`config.mk`:
```
export PLATFORM = ihp-sg13g2
export DESIGN_NAME = counter_run_ctrl
export DESIGN_NICKNAME = d
export VERILOG_FILES = /design/src/rtl/counter_ctrl_pkg.sv /design/src/rtl/button_debouncer.sv /design/src/rtl/counter_run_ctrl.sv
export SDC_FILE = /design/constraint.sdc
export NUM_CORES = 1
export LEC_CHECK = 0
export BUFFER_PORTS_ARGS = -buffer_cell sg13g2_buf_2
export CORE_UTILIZATION = 63
export DETAILED_ROUTE_END_ITERATION = 16
export GPL_TIMING_DRIVEN = 1
export PLACE_DENSITY = 0.85
export SETUP_SLACK_MARGIN = 0.5
export SLEW_MARGIN = 40
export SYNTH_ARGS = -nofsm -noshare
export SYNTH_HDL_FRONTEND = slang
export SYNTH_SLANG_ARGS = --single-unit
```
`constraint.sdc`:
```
create_clock -name i_clk -period 2 [get_ports i_clk]
set_input_delay 0.2 -clock i_clk [delete_from_list [all_inputs] [get_ports i_clk]]
set_output_delay 0.2 -clock i_clk [all_outputs]
set_load 0.01 [all_outputs]
```
`src/rtl/counter_ctrl_pkg.sv`:
```
// Shared state encoding and default timing constants for the counter run/stop/clear controller.
package counter_ctrl_pkg;

  typedef enum logic [1:0] {
    STOP  = 2'd0,
    RUN   = 2'd1,
    CLEAR = 2'd2
  } state_e;

  localparam int unsigned DEBOUNCE_CYCLES_DEF = 50000;
  localparam int unsigned CNT_W_DEF           = 16;

endpackage

```
`src/rtl/button_debouncer.sv`:
```
// One front-panel button: 2-FF synchronizer, stable-sample debounce counter and a
// registered one-cycle pulse on the debounced rising edge (release is silent).
module button_debouncer
  import counter_ctrl_pkg::*;
#(
  parameter int unsigned DEBOUNCE_CYCLES = DEBOUNCE_CYCLES_DEF,
  parameter int unsigned CNT_W           = CNT_W_DEF
) (
  input  logic i_clk,
  input  logic i_reset,
  input  logic i_btn,
  output logic o_press
);

  localparam logic [CNT_W-1:0] TERM = CNT_W'(DEBOUNCE_CYCLES - 1);

  logic             sync1_q, sync2_q;
  logic             level_q, level_d;
  logic             level_dly_q;
  logic             press_q;
  logic [CNT_W-1:0] cnt_q, cnt_d;

  // The level flips on the DEBOUNCE_CYCLES-th consecutive mismatching sample.
  always_comb begin
    cnt_d   = '0;
    level_d = level_q;
    if (sync2_q != level_q) begin
      if (cnt_q == TERM) begin
        level_d = ~level_q;
      end else begin
        cnt_d = cnt_q + CNT_W'(1);
      end
    end
  end

  always_ff @(posedge i_clk or posedge i_reset) begin
    if (i_reset) begin
      sync1_q     <= 1'b0;
      sync2_q     <= 1'b0;
      cnt_q       <= '0;
      level_q     <= 1'b0;
      level_dly_q <= 1'b0;
      press_q     <= 1'b0;
    end else begin
      sync1_q     <= i_btn;
      sync2_q     <= sync1_q;
      cnt_q       <= cnt_d;
      level_q     <= level_d;
      level_dly_q <= level_q;
      press_q     <= level_q & ~level_dly_q;
    end
  end

  assign o_press = press_q;

endmodule

```
`src/rtl/counter_run_ctrl.sv`:
```
// Run/stop/clear sequencer for the FND up-counter: debounced buttons drive a small FSM
// that gates divider ticks into o_cnt_en and issues a one-cycle clear. Option: AUTO_STOP_EN.
//   state | meaning
//   STOP  | counter frozen, waiting for a press
//   RUN   | divider ticks forwarded as count enables
//   CLEAR | one-cycle counter clear, then back to STOP
module counter_run_ctrl
  import counter_ctrl_pkg::*;
#(
  parameter int unsigned DEBOUNCE_CYCLES = DEBOUNCE_CYCLES_DEF,
  parameter int unsigned CNT_W           = CNT_W_DEF
) (
  input  logic       i_clk,
  input  logic       i_reset,
  input  logic       i_btn_runStop,
  input  logic       i_btn_clear,
  input  logic       i_tick,
`ifdef AUTO_STOP_EN
  input  logic       i_cnt_max,
`endif
  output logic       o_cnt_en,
  output logic       o_cnt_clr,
  output logic [1:0] o_state,
  output logic       o_run_led
);

  logic   rs_press, clr_press;
  logic   cnt_en_q, cnt_en_d;
  state_e state_q, state_d;

  button_debouncer #(.DEBOUNCE_CYCLES(DEBOUNCE_CYCLES), .CNT_W(CNT_W)) u_db_run_stop (
    .i_clk   (i_clk),
    .i_reset (i_reset),
    .i_btn   (i_btn_runStop),
    .o_press (rs_press)
  );

  button_debouncer #(.DEBOUNCE_CYCLES(DEBOUNCE_CYCLES), .CNT_W(CNT_W)) u_db_clear (
    .i_clk   (i_clk),
    .i_reset (i_reset),
    .i_btn   (i_btn_clear),
    .o_press (clr_press)
  );

  always_comb begin
    state_d  = state_q;
    cnt_en_d = 1'b0;
    case (state_q)
      STOP: begin
        if (clr_press) begin
          state_d = CLEAR;
        end else if (rs_press) begin
          state_d = RUN;
        end
      end
      RUN: begin
`ifdef AUTO_STOP_EN
        cnt_en_d = i_tick & ~i_cnt_max;
        if (rs_press || (i_tick && i_cnt_max)) begin
          state_d = STOP;
        end
`else
        cnt_en_d = i_tick;
        if (rs_press) begin
          state_d = STOP;
        end
`endif
      end
      CLEAR:   state_d = STOP;
      default: state_d = STOP;
    endcase
  end

  always_ff @(posedge i_clk or posedge i_reset) begin
    if (i_reset) begin
      state_q  <= STOP;
      cnt_en_q <= 1'b0;
    end else begin
      state_q  <= state_d;
      cnt_en_q <= cnt_en_d;
    end
  end

  assign o_cnt_en  = cnt_en_q;
  assign o_cnt_clr = (state_q == CLEAR);
  assign o_state   = state_q;
  assign o_run_led = (state_q == RUN);

endmodule

```
== Word level (Yosys, flattened, before mapping) ==
Cells that the tools add are included.
Operators by class
  bitwise gates (word level): 6
  multiplexer cells: 9
  equality and inequality tests: 8
  reductions and logical operators: 4
  add/sub/neg operators: 2
Operators with widths (number)
  $mux 16: 4
  $add 16x1->16 const B: 2
  $eq 16x16->1 const B: 2
  $mux 2: 3
  $reduce_and 2->1: 3
  $not 1->1: 4
  $pmux 2 s2: 1
  $ne 3x1->1 const B: 1
  $and 1x1->1: 2
  $eq 2x1->1 const B: 1
  $eq 2x2->1 const B: 1
  $logic_not 2->1: 1
  $ne 1x1->1: 2
  $ne 2x1->1 const B: 1
  $mux 1: 1
Storage, ports and cells
  output and inout port bits: 5
  input port bits: 5
  logic and storage cells: 43
  flip-flop bits (word level): 45

== Depth between registers and ports, before layout ==
  depth after elaboration: 3
  gate-level depth with buffers: 5
  gate-level depth less buffers: 4

== Hierarchy ==
From an unflattened synthesis, not the netlist that was laid out.
Second synthesis, totals
  cells, all modules: 196
  area, all modules: 3683.2 um^2
By module, submodules not included
  button_debouncer: sequential area each 1028.8 um^2, area an instance 1727.3 um^2, cells each 92, instances 2
  counter_run_ctrl: sequential area each 147.0 um^2, area an instance 228.6 um^2, cells each 12, instances 1

== Least setup slack after synthesis ==
Ideal clock, no wire load.
  path type: flip-flop to flip-flop
  start: register u_db_run_stop.cnt_q[0]
  end: register u_db_run_stop.cnt_q[14]
  clock period less this slack: 1015 ps
  cell stages (with the launch flop): 6
  arrival: 887 ps
  setup time: 128 ps
  slack: 985 ps
  buffers on the path: 1
  data required time: 1872 ps
  cells stage by stage: dfrbpq_1 -> and4_1 -> buf_8 -> nand4_1 -> o21ai_1 -> nor2_1
On the way
  cells in the longest elaborated chain, start to end: 3
  elaborated cells on any way between the ends: 4
  those cells by class: add/sub (1); eq/ne (1); mux (2)
Ends and longest elaborated chain
  start, declared: RTL line button_debouncer.sv:21  | logic [CNT_W-1:0] cnt_q, cnt_d;
  start signal, assigned: RTL line button_debouncer.sv:47  | cnt_q <= cnt_d;
  $add 16x1->16 or $eq 16x16->1 (tied branches): RTL line button_debouncer.sv:31, button_debouncer.sv:28
  $mux 16 *: RTL line button_debouncer.sv:28  | if (cnt_q == TERM) begin
  $mux 16 *: RTL line button_debouncer.sv:27  | if (sync2_q != level_q) begin
  via u_db_run_stop.cnt_d[14]: RTL line button_debouncer.sv:21
Mark *: on every way through the listed nets, which the timed path passes. The rest lies on a longest branch.
A chain may end at the register's enable or synchronous reset.

== Final worst setup path ==
  start: register u_db_clear.cnt_q[1]
  end: register u_db_clear.cnt_q[8]
On the way
  cells in the longest elaborated chain, start to end: 3
  elaborated cells on any way between the ends: 4
  those cells by class: add/sub (1); eq/ne (1); mux (2)
Ends and longest elaborated chain (RTL line)
  start, declared: button_debouncer.sv:21
  start signal, assigned: button_debouncer.sv:47
  $add 16x1->16 or $eq 16x16->1 (tied branches): button_debouncer.sv:31, button_debouncer.sv:28
  $mux 16 *: button_debouncer.sv:28
  $mux 16 *: button_debouncer.sv:27
  via u_db_clear.cnt_d[8]: button_debouncer.sv:21
Marks and branches as above.

==> results.toml <==
[route]
ant_nets = 0
wl_metal3_um = 2131
metal2_length_um = 2571
vias_per_cell = 6.416
firstDrtPassIters = 4
drt-total-wl_um = 4801
avgRoutedWirePerCell_um = 21.92
vias = 1405
drc = 0
wl_metal4_um = 97
drtIter0Drc = 59

[cells_and_area]
drive_above_1_share_pct = 8.219
nets = 223
layout_commonest_cell = "dfrbpq_1"
final_cell_mix = "45 x dfrbpq_1, 36 x nor2_1, 22 x xnor2_1, 12 x nand4_1, 12 x inv_1"
n_antenna_cell = 0
area.growth.synth_to_final_pct = 6.873
nFillCells = 226

[clock_network]
cts_sinks = 45
cts_setup_buffers = 0
cts-root-buf = "buf_4"
clk_latency_ns = 0.22
hold_buffers = 0
cts_buffers = 9
clockBufferDepth = 2
cts_tree = "done"
post_cts_resized = 0
h-tree-depth = 3
path_clk_slew_ns = 0.05

[logic_synthesis]
ys.flop_type = "dfrbpq_1"
yosysWarningCount = 1
syn_area_um2 = 3696
yosys-top-cells-area = "dfrbpq_1 60%, xnor2_1 8.6%, nor2_1 7.1%"
synth-seq-cells = 45
yosysTopAreaCellShare_pct = 59.65
synth.distinct_cells = 24
synth.net_count = 197
synth_top_area_cell = "dfrbpq_1"
synth-seq-area-share_pct = 59.65
synth.avg_cell_area_um2 = 19.25
synth_cells = 192

[pwr]
ir_drop_mv = 1.761
p_leak_nw = 116.2
power.density_nw_per_um2 = 409.6

[floorplanning]
core-area_um2 = 5481
die-area_um2 = 12450
initial_core_util_pct = 67.43
fp.dieH_um = 111.6
nWellTaps = 0
io_pins = 10
die-width_um = 111.6
row_count = 19

[grt]
grt_pass1_wl_um = 8150
grt_overflow = 0
grt_usage_pct = 5.962
antenna_found_initial = 0
grt_pass1_vias = 1398
grt_max_degree = 9

[sta]
setup_viol = 0
slew_headroom_pct = 88.72
fin_crit_sh_pct = 64.37
rsz0062_at_grt = "no"
timing.final.max_slew_violations = 0
tns_ns = 0
finalHoldViolCount = 0
period_needed_ns = 1.287
fmax_mhz = 776.7
hold_slack_ns = 0.05788
finalClockSkew_ns = 0.006864
drv_fanout = 0
setup_slack_ns = 0.7126
tightest_slew_ns = 0.2829

[worst_setup_path]
path_max_fanout = 6
worst-endpoint-required_ns = 2.10
start_kind = "flip-flop"
path_class = "reg2reg"
end_kind = "flip-flop"
cp_data_arrival_time_ns = 1.38

[placed_design]
pre_cts_ws_ns = 0.7338
gp_congestion = 0.4551
portBuffers = 9
place_hpwl_um = 3649

[status]
outcome = "finished clean"

[job]
maxCapViolations = 0

[hold_path]
hp-class = "in2reg"
[cell type report]
type | count | area, µm² | share of cell area, %
sequential | 45 | 2205 | 55.81
multi-input combinational | 134 | 1395 | 35.32
timing repair buffer | 19 | 154.2 | 3.904
clock buffer | 9 | 130.6 | 3.307
inverter | 9 | 48.99 | 1.240
clock inverter | 3 | 16.33 | 0.4134
[metal layers]
metal	up-vias	share of wire, %	global-route usage [%]
Metal1	739	-	-
Metal2	625	54	15.65
Metal3	41	44	9.022
Metal4	0	2.0	0
Metal5	-	0	0
[kinds of logic after synthesis]
kind of cell | after synthesis | share of synthesized area [%]
AOI/OAI and AO/OA | 5 | 1.227
DFF | 45 | 59.65
and+or+nand+nor | 96 | 23.37
muxes | 2 | 0.9818
buffers and inverters | 13 | 2.602
xor gates and xnor gates | 31 | 12.17
[through the flow]
step	util (%)	std cells	total power, mW	instance area (µm²)
after floorplan	-	192	1.270	3696
after global placement	69.38	207	1.279	3803
after detailed placement	69.38	207	1.282	3803
after CTS	72.06	219	1.626	3950
after global routing	72.06	219	1.666	3950
final	72.06	219	1.618	3950
[flip-flops by register name, summed over array words and instances (netlist names)]
signal	count
u_db_clear.level_q	1
u_db_run_stop.sync1_q	1
u_db_clear.level_dly_q	1
u_db_run_stop.level_q	1
o_cnt_en	1
u_db_clear.sync2_q	1
u_db_run_stop.cnt_q	16
u_db_clear.sync1_q	1
o_state	2
u_db_run_stop.sync2_q	1
u_db_run_stop.level_dly_q	1
u_db_clear.o_press	1
u_db_clear.cnt_q	16
u_db_run_stop.o_press	1
[worst paths after layout]
check	from	endpoint	slack (ns)	cells past startpoint
setup / recovery	u_db_clear.cnt_q[1]$_DFF_PP0_	u_db_clear.cnt_q[8]$_DFF_PP0_	0.71	5
hold / removal	i_btn_clear	u_db_clear.sync1_q$_DFF_PP0_	0.06	1
setup reg to reg	u_db_clear.cnt_q[1]$_DFF_PP0_	u_db_clear.cnt_q[8]$_DFF_PP0_	0.71	5
hold reg to reg	u_db_clear.sync1_q$_DFF_PP0_	u_db_clear.sync2_q$_DFF_PP0_	0.20	0
max in group asynchronous	i_reset	u_db_clear.cnt_q[9]$_DFF_PP0_	1.31	4
min in group asynchronous	i_reset	u_db_clear.sync2_q$_DFF_PP0_	0.39	3
[critical path, cell delays in order (launching register included)]
cell and delay [ns]:
dfrbpq_1 0.23, nand4_1 0.28, buf_1 0.18, or2_1 0.14, o21ai_1 0.23, nor2_1 0.09
[synthesized netlist by cell type (all sizes together), types with 3 or more instances]
cell / count
xnor2: 22
dfrbpq: 45
nor2b: 7
and4: 3
xor2: 9
nand3: 8
nand2: 8
buf: 4
nor2: 36
nor3: 5
nand4: 12
o21ai: 3
nor4: 9
inv: 9
[report_power, final]
group	switching (mW)	internal, mW
registers	0.00900	1.23
logic	0.0216	0.0107
clock network	0.181	0.170
(Power assumes the default switching activity.)
